File: src/rtl/hdr_tone_pack_if.sv
// hdr_tone_pack_if: valid/ready packet stream (data, sop, eop) with master/slave views
interface hdr_tone_pack_if #(
  parameter int W = 24
);
  logic         valid;
  logic         ready;
  logic [W-1:0] data;
  logic         sop;
  logic         eop;
  modport master (output valid, data, sop, eop, input ready);
  modport slave  (input valid, data, sop, eop, output ready);
endinterface

File: src/rtl/hdr_tone_pack.sv
// hdr_tone_pack: HDR tone compression to 8-bit RGB with packet-safe show-ahead output FIFO; statistics counters enabled by HDR_TONE_PACK_STATS_EN
module hdr_tone_pack #(
  parameter int DATA_WIDTH = 32,
  parameter int DEPTH      = 16
) (
  input  logic            clk,
  input  logic            reset_n,
  hdr_tone_pack_if.slave  asi_snk,
  input  logic [5:0]      shift_i,
  input  logic            clr_i,
  hdr_tone_pack_if.master aso_src,
  output logic            overflow_o,
  output logic [15:0]     frame_cnt_o,
  output logic [15:0]     drop_cnt_o
);
  localparam int CW = DATA_WIDTH + 2;
  localparam int YW = DATA_WIDTH + 3;
  localparam int AW = $clog2(DEPTH);
  localparam logic [AW:0] NEAR = (AW+1)'(DEPTH - 2);
  localparam logic [AW:0] FULL = (AW+1)'(DEPTH);

  typedef enum logic [1:0] {IDLE, PASS, DROP} state_t;

  logic [2:0][CW-1:0] w_x;
  logic [YW-1:0]      w_rnd;
  logic [2:0][YW-1:0] r_y;
  logic [2:0][7:0]    r_c;
  logic               r_v1, r_sop1, r_eop1;
  logic               r_v2, r_sop2, r_eop2;
  logic [25:0]        r_mem [DEPTH];
  logic [AW-1:0]      r_wp, r_rp;
  logic [AW:0]        r_cnt, w_avail;
  logic               w_pop, w_wr, w_eop, w_trunc, w_near, w_room;
  logic               r_ovf;
  state_t             r_state, w_next;

  assign w_x           = asi_snk.data;
  assign asi_snk.ready = 1'b1;
  assign w_rnd         = (shift_i == 6'd0) ? '0 : YW'(1) << (shift_i - 6'd1);

  // Stage 1: round-to-nearest right shift; sop/eop qualified by valid
  always_ff @(posedge clk or negedge reset_n)
    if (!reset_n) begin
      r_y    <= '0;
      r_v1   <= 1'b0;
      r_sop1 <= 1'b0;
      r_eop1 <= 1'b0;
    end else begin
      for (int i = 0; i < 3; i++) r_y[i] <= (YW'(w_x[i]) + w_rnd) >> shift_i;
      r_v1   <= asi_snk.valid;
      r_sop1 <= asi_snk.valid & asi_snk.sop;
      r_eop1 <= asi_snk.valid & asi_snk.eop;
    end

  // Stage 2: saturate each channel to 8 bits
  always_ff @(posedge clk or negedge reset_n)
    if (!reset_n) begin
      r_c    <= '0;
      r_v2   <= 1'b0;
      r_sop2 <= 1'b0;
      r_eop2 <= 1'b0;
    end else begin
      for (int i = 0; i < 3; i++) r_c[i] <= (r_y[i] > YW'(255)) ? 8'hFF : r_y[i][7:0];
      r_v2   <= r_v1;
      r_sop2 <= r_sop1;
      r_eop2 <= r_eop1;
    end

  // Occupancy seen by this cycle's write once the concurrent pop is accounted for;
  // a non-eop write that would leave only one free slot closes the packet early
  assign w_pop   = aso_src.ready & (r_cnt != '0);
  assign w_avail = r_cnt - (AW+1)'(w_pop);
  assign w_near  = w_avail >= NEAR;
  assign w_room  = w_avail != FULL;

  // Packet framing FSM: decide write, forced eop and truncation for the stage-2 pixel
  always_comb begin
    w_next  = r_state;
    w_wr    = 1'b0;
    w_eop   = r_eop2;
    w_trunc = 1'b0;
    if (r_v2)
      case (r_state)
        IDLE:
          if (r_sop2) begin
            if (!w_room) begin
              w_trunc = 1'b1;
              w_next  = r_eop2 ? IDLE : DROP;
            end else begin
              w_wr = 1'b1;
              if (!r_eop2 && w_near) begin
                w_eop   = 1'b1;
                w_trunc = 1'b1;
                w_next  = DROP;
              end else w_next = r_eop2 ? IDLE : PASS;
            end
          end
        PASS: begin
          w_wr = 1'b1;
          if (r_eop2) w_next = IDLE;
          else if (w_near) begin
            w_eop   = 1'b1;
            w_trunc = 1'b1;
            w_next  = DROP;
          end
        end
        DROP:    if (r_eop2) w_next = IDLE;
        default: w_next = IDLE;
      endcase
  end

  // FSM state and sticky overflow; clear beats a same-cycle truncation
  always_ff @(posedge clk or negedge reset_n)
    if (!reset_n) begin
      r_state <= IDLE;
      r_ovf   <= 1'b0;
    end else begin
      r_state <= w_next;
      r_ovf   <= ~clr_i & (r_ovf | w_trunc);
    end

  // FIFO storage (no reset needed: the head is masked while empty)
  always_ff @(posedge clk)
    if (w_wr) r_mem[r_wp] <= {r_sop2, w_eop, r_c};

  // FIFO pointers and occupancy; simultaneous write and pop both apply
  always_ff @(posedge clk or negedge reset_n)
    if (!reset_n) begin
      r_wp  <= '0;
      r_rp  <= '0;
      r_cnt <= '0;
    end else begin
      if (w_wr) r_wp <= r_wp + AW'(1);
      if (w_pop) r_rp <= r_rp + AW'(1);
      r_cnt <= r_cnt + (AW+1)'(w_wr) - (AW+1)'(w_pop);
    end

  assign aso_src.valid = r_cnt != '0;
  assign {aso_src.sop, aso_src.eop, aso_src.data} = aso_src.valid ? r_mem[r_rp] : 26'h0;
  assign overflow_o    = r_ovf;

`ifdef HDR_TONE_PACK_STATS_EN
  logic [15:0] r_frame_cnt, r_drop_cnt;
  logic        w_enter_drop;

  assign w_enter_drop = (w_next == DROP) && (r_state != DROP);

  // Saturating frame/drop statistics; clear has priority over increments
  always_ff @(posedge clk or negedge reset_n)
    if (!reset_n) begin
      r_frame_cnt <= '0;
      r_drop_cnt  <= '0;
    end else if (clr_i) begin
      r_frame_cnt <= '0;
      r_drop_cnt  <= '0;
    end else begin
      if (w_wr && w_eop && r_frame_cnt != 16'hFFFF) r_frame_cnt <= r_frame_cnt + 16'd1;
      if (w_enter_drop && r_drop_cnt != 16'hFFFF) r_drop_cnt <= r_drop_cnt + 16'd1;
    end

  assign frame_cnt_o = r_frame_cnt;
  assign drop_cnt_o  = r_drop_cnt;
`else
  assign frame_cnt_o = 16'h0;
  assign drop_cnt_o  = 16'h0;
`endif
endmodule

File: src/flat_wrapper.sv
// flat-port wrapper written by rule: the top's interface ports become plain ports
module hdr_tone_pack_flat 
#(
  parameter int DATA_WIDTH = 32,
  parameter int DEPTH      = 16
)
  (clk, reset_n, shift_i, clr_i, overflow_o, frame_cnt_o, drop_cnt_o, asi_snk_valid, asi_snk_data, asi_snk_sop, asi_snk_eop, asi_snk_ready, aso_src_valid, aso_src_data, aso_src_sop, aso_src_eop, aso_src_ready);
  hdr_tone_pack_if #(.W(3*((32) + 2))) asi_snk_i ();
  hdr_tone_pack_if #(.W(24)) aso_src_i ();
  input  logic clk;
  input  logic reset_n;
  input  logic [5:0] shift_i;
  input  logic clr_i;
  output logic overflow_o;
  output logic [15:0] frame_cnt_o;
  output logic [15:0] drop_cnt_o;
  input wire logic [$bits(asi_snk_i.valid)-1:0] asi_snk_valid;
  input wire logic [$bits(asi_snk_i.data)-1:0] asi_snk_data;
  input wire logic [$bits(asi_snk_i.sop)-1:0] asi_snk_sop;
  input wire logic [$bits(asi_snk_i.eop)-1:0] asi_snk_eop;
  output wire logic [$bits(asi_snk_i.ready)-1:0] asi_snk_ready;
  output wire logic [$bits(aso_src_i.valid)-1:0] aso_src_valid;
  output wire logic [$bits(aso_src_i.data)-1:0] aso_src_data;
  output wire logic [$bits(aso_src_i.sop)-1:0] aso_src_sop;
  output wire logic [$bits(aso_src_i.eop)-1:0] aso_src_eop;
  input wire logic [$bits(aso_src_i.ready)-1:0] aso_src_ready;
  assign asi_snk_i.valid = asi_snk_valid;
  assign asi_snk_i.data = asi_snk_data;
  assign asi_snk_i.sop = asi_snk_sop;
  assign asi_snk_i.eop = asi_snk_eop;
  assign asi_snk_ready = asi_snk_i.ready;
  assign aso_src_valid = aso_src_i.valid;
  assign aso_src_data = aso_src_i.data;
  assign aso_src_sop = aso_src_i.sop;
  assign aso_src_eop = aso_src_i.eop;
  assign aso_src_i.ready = aso_src_ready;
  hdr_tone_pack #(.DATA_WIDTH(DATA_WIDTH), .DEPTH(DEPTH)) u_core (.clk(clk), .reset_n(reset_n), .asi_snk(asi_snk_i), .shift_i(shift_i), .clr_i(clr_i), .aso_src(aso_src_i), .overflow_o(overflow_o), .frame_cnt_o(frame_cnt_o), .drop_cnt_o(drop_cnt_o));
endmodule
File: config.mk
export PLATFORM = ihp-sg13g2
export DESIGN_NAME = hdr_tone_pack_flat
export DESIGN_NICKNAME = d
export VERILOG_FILES = /design/src/rtl/hdr_tone_pack_if.sv /design/src/rtl/hdr_tone_pack.sv /design/src/flat_wrapper.sv
export SDC_FILE = /design/constraint.sdc
export NUM_CORES = 1
export LEC_CHECK = 0
export BUFFER_PORTS_ARGS = -buffer_cell sg13g2_buf_2
export CAP_MARGIN = 10
export CORE_MARGIN = 20
export CORE_UTILIZATION = 45
export DETAILED_ROUTE_END_ITERATION = 8
export GPL_TIMING_DRIVEN = 0
export PLACE_DENSITY = 0.77
export SETUP_SLACK_MARGIN = 0.4
export SLEW_MARGIN = 10
export SYNTH_ARGS = -nofsm -noshare
export SYNTH_HDL_FRONTEND = slang
export SYNTH_SLANG_ARGS = --single-unit
File: constraint.sdc
create_clock -name clk -period 3.2 [get_ports clk]
set_input_delay 0.8 -clock clk [delete_from_list [all_inputs] [get_ports clk]]
set_output_delay 0.8 -clock clk [all_outputs]
set_load 0.03 [all_outputs]
==> key figures, run 1 <==
Status
  • Status: finished with violations
  • Failing checks: max-fanout violations, negative setup slack

Clock tree
  • CTS max path bufs: 3
  • Clock Sink Count: about 560
  • Num CTS Buffers: between 80 and 90
  • Clk root buf: buf_16
  • CTS tree: built
  • CTS clock-pin slew for the worst setup and hold paths: roughly 0.020 ns
  • Worst skew pair latency: ~0.35 ns
  • # hold bufs at CTS: 0
  • CTS H-tree depth: 4

Hold path
  • HP Class: reg2reg

Die
  • Die Area: 0.196 mm2
  • Die height: around 440 um
  • Starting density of the core: 0.457
  • Die X-Extent: 443 um
  • Taps Inserted: 0
  • I/O Pins: approximately 180
  • Core box area: 0.160 mm2
  • Rows: around 110

Worst setup path
  • Buffers and inverters on the worst path: 16
  • Endpoint class of the critical path: register
  • Critical-path top delay cell: a221oi_1
  • Worst path required time: roughly 3.4 ns
  • Critical path peak fanout: 8
  • Max incr delay on CP: around 0.3 ns
  • Worst Setup Path Type: in2reg
  • Top delay family on crit path: buffers and inverters
  • Most frequent CP cell: buf_16
  • WP data arrival: about 4.0 ns
  • CP Launch Type: input pin

Timing
  • Setup TNS: -51.43 ns
  • Hold slack final: approximately 0.19 ns
  • Period utilization: 1.20
  • Max-fanout violation count: 1
  • RSZ-0062 raised after global routing: true
  • Slew headroom: 0.787
  • Hold violation count in the final report: 0
  • Fin worst setup slack: -0.646 ns
  • Setup-failing EPs final: between 100 and 150
  • Final Max Tran Viols: 0
  • Worst Max-Slew Pin Slew: roughly 0.53 ns
  • Fin crit period: between 3 and 4 ns
  • Clock Skew: roughly 0.037 ns
  • Maximum clock rate: approximately 260 MHz

Synthesis
  • Sequential cell area fraction in the yosys report: 0.378
  • Yosys top cell area share: 0.378
  • Synth area leaders: dfrbpq_1, mux2_1, mux4_1
  • Average size of a mapped cell: 16.5 um2
  • Top cell type by total area after synthesis: dfrbpq_1
  • Largest family of logic cells by synthesized area: multiplexers
  • Simple-Gate Fraction of Synth Area: 0.178
  • Post-synth cell types: a little over 40
  • Xor/xnor share of the synthesized area: 0.0328
  • Synthesis Warnings: 1
  • Multiplexer area fraction after synthesis: 0.204
  • Gate Count Post-Synth: around 4400
  • Compound-cell area share of the yosys netlist: 0.119
  • Synth Cell Area: 0.0730 mm2
  • Yosys reg bits: 564

Global route
  • Initial antenna violation count: 0
  • Grt ovf: 0
  • Vias in the first global route: approximately 39000
  • GRT Overall Usage: 0.155
  • First-pass GRT wire length: 340000 um
  • Largest net degree at the start of global routing: 17

Cells and area
  • Most common cell after layout, fill and taps aside: buf_1
  • Layout cell share with drive strength beyond 1: 0.151
  • Commonest non-fill, non-tap cells in the layout: buf_1, dfrbpq_1, mux2_1
  • Layout area overhead: 23.1%
  • Diode count: 0
  • Layout Nets: 5731

Placed design
  • Routability Congestion: about 0.67
  • Port bufs: 45
  • Hpwl dp: around 190000 um

Flow run
  • Max capacitance violation total: 0

Power
  • Final Power: between 0.02 and 0.03 W
  • Peak supply drop: ~4800 uV
  • PwrDens: approximately 300 mW/mm2
  • Leakage: 5070 nW

Routing
  • DRT iter0 DRCs: around 5600
  • Post-route ant nets: 0
  • Detailed Route WL: approximately 250000 um
  • Drt first pass iters: 8
  • Vias per cell: 7.54
  • Number of remaining DRC errors: 0
  • Vias: 42400
  • WL/cell: approximately 44 um
## cell type report
type | instances | area [um2]
Buffer | 653 | 6830
Inverter | 97 | 530
Tie cell | 449 | 3260
Clock buffer | 97 | 4400
Timing Repair Buffer | 663 | 7510
Multi-Input combinational cell | 3100 | 39700
Sequential cell | 564 | 27600
Clock inverter | 1 | 10.9
Fill cell | 8172 | 69900
## report_power, final
part / switching [W] / internal [W]
combinational: 0.00358 / 0.00410
clock: 0.00216 / 0.00440
sequential: 0.000687 / 0.0120
## layer usage
layer / up-vias / track usage / wire (um)
Metal3: 4231 / 0.221 / 94100
Metal5: - / 0.00614 / 6140
Metal4: 700 / 0.0634 / 47100
Metal1: 18200 / - / -
Metal2: 19300 / 0.350 / 99500
## metrics by stage
step / std cells / util / setup WS [ns] / cell area (um2)
6_report: 5624 / 0.562 / -0.646 / 89900
5_1_grt: 5624 / 0.562 / -0.709 / 89900
4_1_cts: 5557 / 0.555 / -0.367 / 88800
3_5_place_dp: 5261 / 0.498 / -3.45 / 79600
3_3_place_gp: 4908 / 0.482 / -1.16 / 77100
2_1_floorplan: 4863 / - / 0.0519 / 76700
## final timing paths
kind                                      startpoint                            end  slack (ns)  depth (start not counted)
min in group asynchronous                    reset_n        u_core.r_eop1$_DFF_PN0_        1.06                          3
max in group asynchronous                    reset_n       u_core.r_y[80]$_DFF_PN0_        1.13                          7
min                            u_core.r_v1$_DFF_PN0_          u_core.r_v2$_DFF_PN0_        0.19                          0
min reg2reg                    u_core.r_v1$_DFF_PN0_          u_core.r_v2$_DFF_PN0_        0.19                          0
max                                       shift_i[5]       u_core.r_y[35]$_DFF_PN0_       -0.65                         28
max reg2reg                u_core.r_cnt[1]$_DFF_PN0_  u_core.r_mem[3][15]$_DFFE_PP_        0.63                         16
## Yosys cell counts, drive strengths merged
library cell / instances
dfrbpq: 564
o21ai: 307
nor3: 130
a22oi: 110
and4: 16
nor2b: 49
buf: 653
mux4: 153
nand2: 284
or2: 40
tiehi: 1
or3: 30
nand2b: 86
or4: 18
and2: 138
nor4: 59
nor2: 312
mux2: 500
xnor2: 141
inv: 97
a21o: 69
a21oi: 235
tielo: 1
a221oi: 113
nand3b: 23
and3: 34
nand4: 83
xor2: 24
nand3: 146
## timing repair
action,CTS,global route
resized for setup,590,124
endpoints found under the hold margin,0,0
endpoints found under the setup margin,242,242
pin swaps,149,103
setup buffers,198,67
## state kept, by name (all words and copies together), names as in the netlist
name / flops
u_core.r_state: 2
u_core.r_sop1: 1
u_core.r_sop2: 1
u_core.r_wp: 4
u_core.r_eop1: 1
u_core.r_y: 102
u_core.r_v1: 1
u_core.r_v2: 1
u_core.r_cnt: 5
u_core.r_rp: 4
u_core.r_mem: 416
u_core.overflow_o: 1
u_core.r_eop2: 1
u_core.r_c: 24
## kinds of logic after synthesis
logic type / Yosys count
AOI/OAI and AO/OA: 834
other: 2
DFF: 564
and+or+nand+nor: 1448
xor gates and xnor gates: 165
buffers and inverters: 750
muxes: 653
(Power assumes the default switching activity.)
==> inputs of run 2 (changes only) <==
Settings changed: CORE_UTILIZATION 45 to 30, PLACE_DENSITY 0.77 to 0.58.
==> run 2 against run 1 <==
Against the previous run: the run still ends with max-fanout violations, negative setup slack unresolved; register-to-register slack improved by 0.03 ns; sequential power barely moved; cell area rose by 0.77%; core utilization fell by 19 points; wire length rose by 4.3%; final cell count rose by 0.98%; non-clock buffer count rose by 55; setup slack got worse by 0.0058 ns; critical path depth fell by 4; sequential cell count did not move.
==> key figures, run 2 (same netlist as run 1, synthesis figures left out) <==
Status
  • Status: finished with violations
  • Failing checks: max-fanout violations, negative setup slack

Cells and area
  • Largest register FFs: 416 (unchanged)
  • Top flop regs: u_core.r_mem (416), u_core.r_y (102), u_core.r_c (24)
  • Diode count: 0 (unchanged)
  • Layout Nets: 5786 (+0.96%)
  • Commonest non-fill, non-tap cells in the layout: buf_1, dfrbpq_1, mux2_1
  • Layout area overhead: 24.0%
  • Final Non-Filler Cells: 5679 (+0.98%)
  • Most common cell after layout, fill and taps aside: buf_1
  • Layout Utilization: 0.377 (-0.186)
  • Fillers: 15000 (+84%)
  • Top reg by flops: u_core.r_mem
  • Layout cell share with drive strength beyond 1: 0.159 (+0.00734)

Global route
  • Largest net degree at the start of global routing: 17 (unchanged)
  • First-pass GRT wire length: 350000 um (+3.0%)
  • Grt ovf: 0 (unchanged)
  • GRT Overall Usage: 0.112 (-0.0438)
  • Vias in the first global route: 39000 (-1.0%)
  • Initial antenna violation count: 1 (+1)

Clock tree
  • Clock Sink Count: 564 (unchanged)
  • Worst skew pair latency: 0.33 ns (-0.02 ns)
  • CTS clock-pin slew for the worst setup and hold paths: 0.03 ns (about the same)
  • Num CTS Buffers: 88 (unchanged)
  • Clk root buf: buf_16
  • CTS H-tree depth: 4 (unchanged)
  • CTS max path bufs: 3 (unchanged)
  • CTS tree: built

Placed design
  • Hpwl dp: 207000 um (+9.9%)
  • Port bufs: 45 (unchanged)
  • Routability Congestion: 0.621 (-7.2%)
  • Inst Count DP: 5262 (+0.019%)
  • Pre-CTS setup slack: -3.52 ns (-0.0764 ns)

Power
  • PwrDens: 296 mW/mm2 (-1.4%)
  • Peak supply drop: 5160 uV (+7.9%)
  • Leakage: 9950 nW (+96%)

Timing
  • Setup TNS: -48.96 ns (+2.46 ns)
  • Clock Skew: 0.00988 ns (-0.0271 ns)
  • Worst Max-Slew Pin Slew: 0.642 ns (+0.108 ns)
  • Final Max Tran Viols: 0 (unchanged)
  • Slew headroom: 0.744 (-0.0431)
  • Setup-failing EPs final: 102 (unchanged)
  • Period utilization: 1.20 (+0.00181)
  • RSZ-0062 raised after global routing: true
  • Max-fanout violation count: 1 (unchanged)
  • Hold violation count in the final report: 0 (unchanged)
  • Fin crit period: 3.85 ns (+0.00579 ns)
  • Hold slack final: 0.188 ns (-0.00162 ns)
  • Fin worst setup slack: -0.652 ns (-0.00579 ns)
  • Maximum clock rate: 260 MHz (-0.15%)

Die
  • Starting density of the core: 0.304 (-0.153)
  • Die X-Extent: 533 um (+20%)
  • Taps Inserted: 0 (unchanged)
  • Die height: 533 um (+20%)
  • Die Area: 0.285 mm2 (+45%)
  • Core box area: 0.240 mm2 (+50%)
  • I/O Pins: 176 (unchanged)
  • Rows: 129 (+23%)

Worst setup path
  • R2r startpoint: u_core.r_cnt[1]$_DFF_PN0_
  • Worst Setup Path Type: in2reg
  • Buffers and inverters on the worst path: 11 (-5)
  • Worst path required time: 3.40 ns (+0.02 ns)
  • Endpoint class of the critical path: register
  • Max incr delay on CP: 0.29 ns (about the same)
  • CP Launch Type: input pin
  • Critical-path top delay cell: a221oi_1
  • WP data arrival: 4.05 ns (+0.03 ns)
  • Critical path peak fanout: 8 (unchanged)
  • Setup crit start: shift_i[5]
  • Cells along the critical path: buf_16, buf_16, nand2b_1, buf_8, buf_16, nor3_2, buf_8, mux2_1, buf_2, a221oi_1, o21ai_1, buf_2, a221oi_1, buf_4, buf_1, mux2_1, nor4_2, nand4_1, buf_2, a221oi_1, buf_2, mux2_1, nor2_2, a21o_1
  • Most frequent CP cell: buf_2
  • Top delay family on crit path: buffers and inverters

Routing
  • Vias per cell: 7.19 (-4.6%)
  • Detailed Route WL: 258000 um (+4.3%)
  • Metal2 wire length: 105000 um (+5.3%)
  • DRT iter0 DRCs: 4533 (-19%)
  • Vias: 40900 (-3.7%)
  • Metal3 WL: 110000 um (+17%)
  • Drt first pass iters: 5 (-3)
  • WL/cell: 45.3 um (+3.3%)
  • Number of remaining DRC errors: 0 (unchanged)
  • Metal4 wire length: 38200 um (-19%)
  • Post-route ant nets: 0 (unchanged)

Hold path
  • HP Start: u_core.r_sop1$_DFF_PN0_
  • HP Class: reg2reg

Flow run
  • Max capacitance violation total: 0 (unchanged)
[run 2: changes by cell type in the layout (fill, tap and decap cells not counted), sizes merged]
cell and change:
buf +55
[run 2: final timing paths]
check	depth (start not counted)	slack, ns	to
max in group asynchronous	6	1.43	u_core.r_y[3]$_DFF_PN0_
max reg2reg	16	0.66	u_core.r_mem[7][8]$_DFFE_PP_
min	0	0.19	u_core.r_sop2$_DFF_PN0_
max	24	-0.65	u_core.r_y[47]$_DFF_PN0_
min in group asynchronous	3	1.09	u_core.r_y[5]$_DFF_PN0_
min reg2reg	0	0.19	u_core.r_sop2$_DFF_PN0_
[run 2: worst register-to-register path, stage by stage, from the launching register on]
cell      delay, ns
dfrbpq_1       0.16
buf_2          0.11
or3_1          0.15
buf_1          0.08
or4_1          0.22
a21oi_1        0.11
nor2_1         0.05
buf_1          0.08
buf_1          0.14
and3_1         0.12
buf_1          0.13
nand2_1        0.06
buf_1          0.14
buf_2          0.22
buf_1          0.20
buf_2          0.23
mux2_1         0.20
[run 2: stage by stage]
step	power (W)	cell area, um2
after floorplan	0.0176	76700
after global placement	0.0195	77100
after detailed placement	0.0198	79600
after CTS	0.0266	88000
after global routing	0.0276	90600
final	0.0268	90600
[run 2: layout make-up]
cell class / count / area [um2] / share of cell area
Clock buffer: 97 / 4400 / 0.0486
Sequential cell: 564 / 27600 / 0.305
Multi-Input combinational cell: 3100 / 39800 / 0.439
Clock inverter: 1 / 10.9 / 0.000120
Buffer: 653 / 6900 / 0.0761
Timing Repair Buffer: 718 / 8070 / 0.0891
Tie cell: 449 / 3260 / 0.0360
Inverter: 97 / 530 / 0.00585
[run 2: metal layers]
metal | GRT usage | up-vias | part of all wire
Metal5 | 0.00213 | - | 0.016
Metal4 | 0.0355 | 426 | 0.15
Metal3 | 0.178 | 3140 | 0.43
Metal2 | 0.239 | 19000 | 0.41
Metal1 | - | 18300 | -
[run 2: repair_timing]
item                                    in CTS  in global routing
setup buffers                              182                137
hold buffers                                 0                  0
pin swaps                                  143                121
endpoints found under the setup margin     306                394
gates resized for setup                    492                277
endpoints found under the hold margin        0                  0
gates cloned                                 0                  0
[run 2: where the power goes]
part           switching [W]  internal [W]
clock                0.00214       0.00440
combinational        0.00353       0.00411
sequential          0.000574        0.0120
==> inputs of run 3 (changes only) <==
Settings changed: CORE_MARGIN 20 to 22.
==> run 3 against run 2 <==
Against the previous run: the flow still finishes with violations (max-fanout violations, negative setup slack); wire length grew 0.36%; register-to-register slack better by 0.10 ns; largest cell class unchanged; die area up 1.5%; global-route usage about the same; critical path type unchanged; clock-buffer cell count did not move; setup slack worse by 0.32 ns; highest routed layer unchanged; clock skew grew 0.0021 ns; non-clock buffer count decreased by 19; worst hold slack worse by 0.0018 ns.
==> key figures, run 3 (same netlist as run 1, synthesis figures left out) <==
Status
  • Status: finished with violations
  • Failing checks: max-fanout violations, negative setup slack

Routing
  • Number of remaining DRC errors: 0 (unchanged)
  • Detailed Route WL: 258000 um (+0.36%)
  • Drt first pass iters: 5 (unchanged)
  • Vias: 40700 (-0.28%)
  • Vias per cell: 7.20 (about the same)
  • WL/cell: 45.7 um (+0.70%)
  • DRT iter0 DRCs: 4515 (-0.40%)
  • Post-route ant nets: 0 (unchanged)

Timing
  • Final Max Tran Viols: 0 (unchanged)
  • Max-fanout violation count: 1 (unchanged)
  • Period utilization: 1.30 (+0.0988)
  • Maximum clock rate: 240 MHz (-7.6%)
  • Clock Skew: 0.0120 ns (+0.00209 ns)
  • Hold slack final: 0.186 ns (-0.00179 ns)
  • RSZ-0062 raised after global routing: true
  • Hold violation count in the final report: 0 (unchanged)
  • Fin crit period: 4.17 ns (+0.316 ns)
  • Worst Max-Slew Pin Slew: 0.531 ns (-0.111 ns)
  • Slew headroom: 0.788 (+0.0444)
  • Fin worst setup slack: -0.968 ns (-0.316 ns)
  • Setup-failing EPs final: 102 (unchanged)

Cells and area
  • Largest register FFs: 416 (unchanged)
  • Diode count: 0 (unchanged)
  • Layout Nets: 5767 (-0.33%)
  • Commonest non-fill, non-tap cells in the layout: buf_1, dfrbpq_1, mux2_1
  • Top reg by flops: u_core.r_mem
  • Top flop regs: u_core.r_mem (416), u_core.r_y (102), u_core.r_c (24)
  • Most common cell after layout, fill and taps aside: buf_1
  • Layout cell share with drive strength beyond 1: 0.155 (-0.00406)
  • Layout area overhead: 23.8%

Worst setup path
  • Max incr delay on CP: 0.21 ns (-0.08 ns)
  • Setup crit start: shift_i[0]
  • Worst Setup EP: u_core.r_y[41]$_DFF_PN0_
  • CP Launch Type: input pin
  • Worst path required time: 3.35 ns (-0.05 ns)
  • R2R depth: 16 (unchanged)
  • Critical path peak fanout: 5 (-3)
  • Critical-path top delay cell: nand4_1
  • R2r startpoint: u_core.r_cnt[1]$_DFF_PN0_
  • Most frequent CP cell: buf_1
  • Endpoint class of the critical path: register
  • Reg2Reg Capture Point: u_core.r_mem[15][22]$_DFFE_PP_
  • Worst Setup Path Type: in2reg
  • WP data arrival: 4.31 ns (+0.26 ns)
  • Worst R2R Setup Slack: 0.76 ns (+0.10 ns)

Global route
  • Vias in the first global route: 39300 (+0.85%)
  • First-pass GRT wire length: 353000 um (+0.73%)
  • Initial antenna violation count: 0 (-1)
  • Grt ovf: 0 (unchanged)
  • Largest net degree at the start of global routing: 17 (unchanged)
  • GRT Overall Usage: 0.111 (-0.000241)

Clock tree
  • Clk root buf: buf_16
  • Clock Sink Count: 564 (unchanged)
  • CTS H-tree depth: 4 (unchanged)
  • CTS max path bufs: 3 (unchanged)
  • Worst skew pair latency: 0.33 ns (about the same)
  • CTS tree: built
  • CTS clock-pin slew for the worst setup and hold paths: 0.03 ns (about the same)
  • Num CTS Buffers: 88 (unchanged)

Power
  • PwrDens: 297 mW/mm2 (+0.37%)
  • Final Power: 0.0268 W (+0.19%)
  • Peak supply drop: 6060 uV (+17%)
  • Leakage: 10100 nW (+1.2%)

Flow run
  • Max capacitance violation total: 0 (unchanged)

Placed design
  • Port bufs: 45 (unchanged)
  • Pre-CTS setup slack: -3.60 ns (-0.0820 ns)
  • Routability Congestion: 0.607 (-2.3%)
  • Hpwl dp: 208000 um (+0.11%)

Die
  • Rows: 130 (+0.78%)
  • Die Area: 0.289 mm2 (+1.5%)
  • Die X-Extent: 537 um (+0.75%)
  • Starting density of the core: 0.302 (-0.00234)
  • Die height: 537 um (+0.75%)
  • Taps Inserted: 0 (unchanged)
  • I/O Pins: 176 (unchanged)
  • Core box area: 0.242 mm2 (+0.78%)

Hold path
  • HP Start: u_core.r_v1$_DFF_PN0_
  • HP Class: reg2reg
run 3: cell count changes in the layout (fill, tap and decap cells not counted), sizes merged:
cell / change
buf: -19
run 3: cell type report:
type	count	area (um2)
Buffer	653	6910
Clock buffer	97	4400
Clock inverter	1	10.9
Fill cell	15200	152000
Inverter	97	530
Multi-Input combinational cell	3100	39700
Sequential cell	564	27600
Tie cell	449	3260
Timing Repair Buffer	699	7970
run 3: power by group:
group          switching [W]  internal [W]
clock                0.00215       0.00440
combinational        0.00356       0.00412
sequential          0.000578        0.0120
run 3: repair_timing:
item	CTS	global route
hold buffers	0	0
resized for setup	564	180
setup buffers	242	59
cloned	0	0
hold endpoints to repair	0	0
pin swaps	174	97
setup endpoints to repair	290	378
run 3: critical path, delay by kind of cell:
family	cells	cell delay, ns
buffers and inverters	27	1.92
and+or+nand+nor	6	0.69
AOI/OAI and AO/OA	5	0.65
muxes	1	0.13
xor gates and xnor gates	1	0.10
run 3: worst min-delay path by stage:
stage                              end  slack, ns  cells after the start
6_report         u_core.r_v2$_DFF_PN0_       0.19                      0
5_1_grt          u_core.r_v2$_DFF_PN0_       0.19                      0
4_1_cts          u_core.r_v2$_DFF_PN0_       0.19                      0
3_5_place_dp     u_core.r_v2$_DFF_PN0_       0.18                      0
3_3_place_gp   u_core.r_eop2$_DFF_PN0_       0.19                      0
2_1_floorplan  u_core.r_eop2$_DFF_PN0_       0.18                      0
run 3: stage by stage:
stage | instances | TNS, ns | area [um2] | utilization
after global placement | 4908 | -95.84 | 77100 | 0.318
after CTS | 5601 | -35.83 | 89100 | 0.368
after floorplan | 4863 | 0 | 76700 | -
after detailed placement | 5261 | -311.52 | 79600 | 0.329
after global routing | 5660 | -73.80 | 90400 | 0.373
final | 5660 | -71.09 | 90400 | 0.373
run 3: metal layers:
layer | track usage | routed length (um) | vias to the layer above
Metal5 | 0.000758 | 3200 | -
Metal4 | 0.0342 | 37800 | 448
Metal3 | 0.178 | 111000 | 3052
Metal2 | 0.241 | 106000 | 19000
Metal1 | - | - | 18300
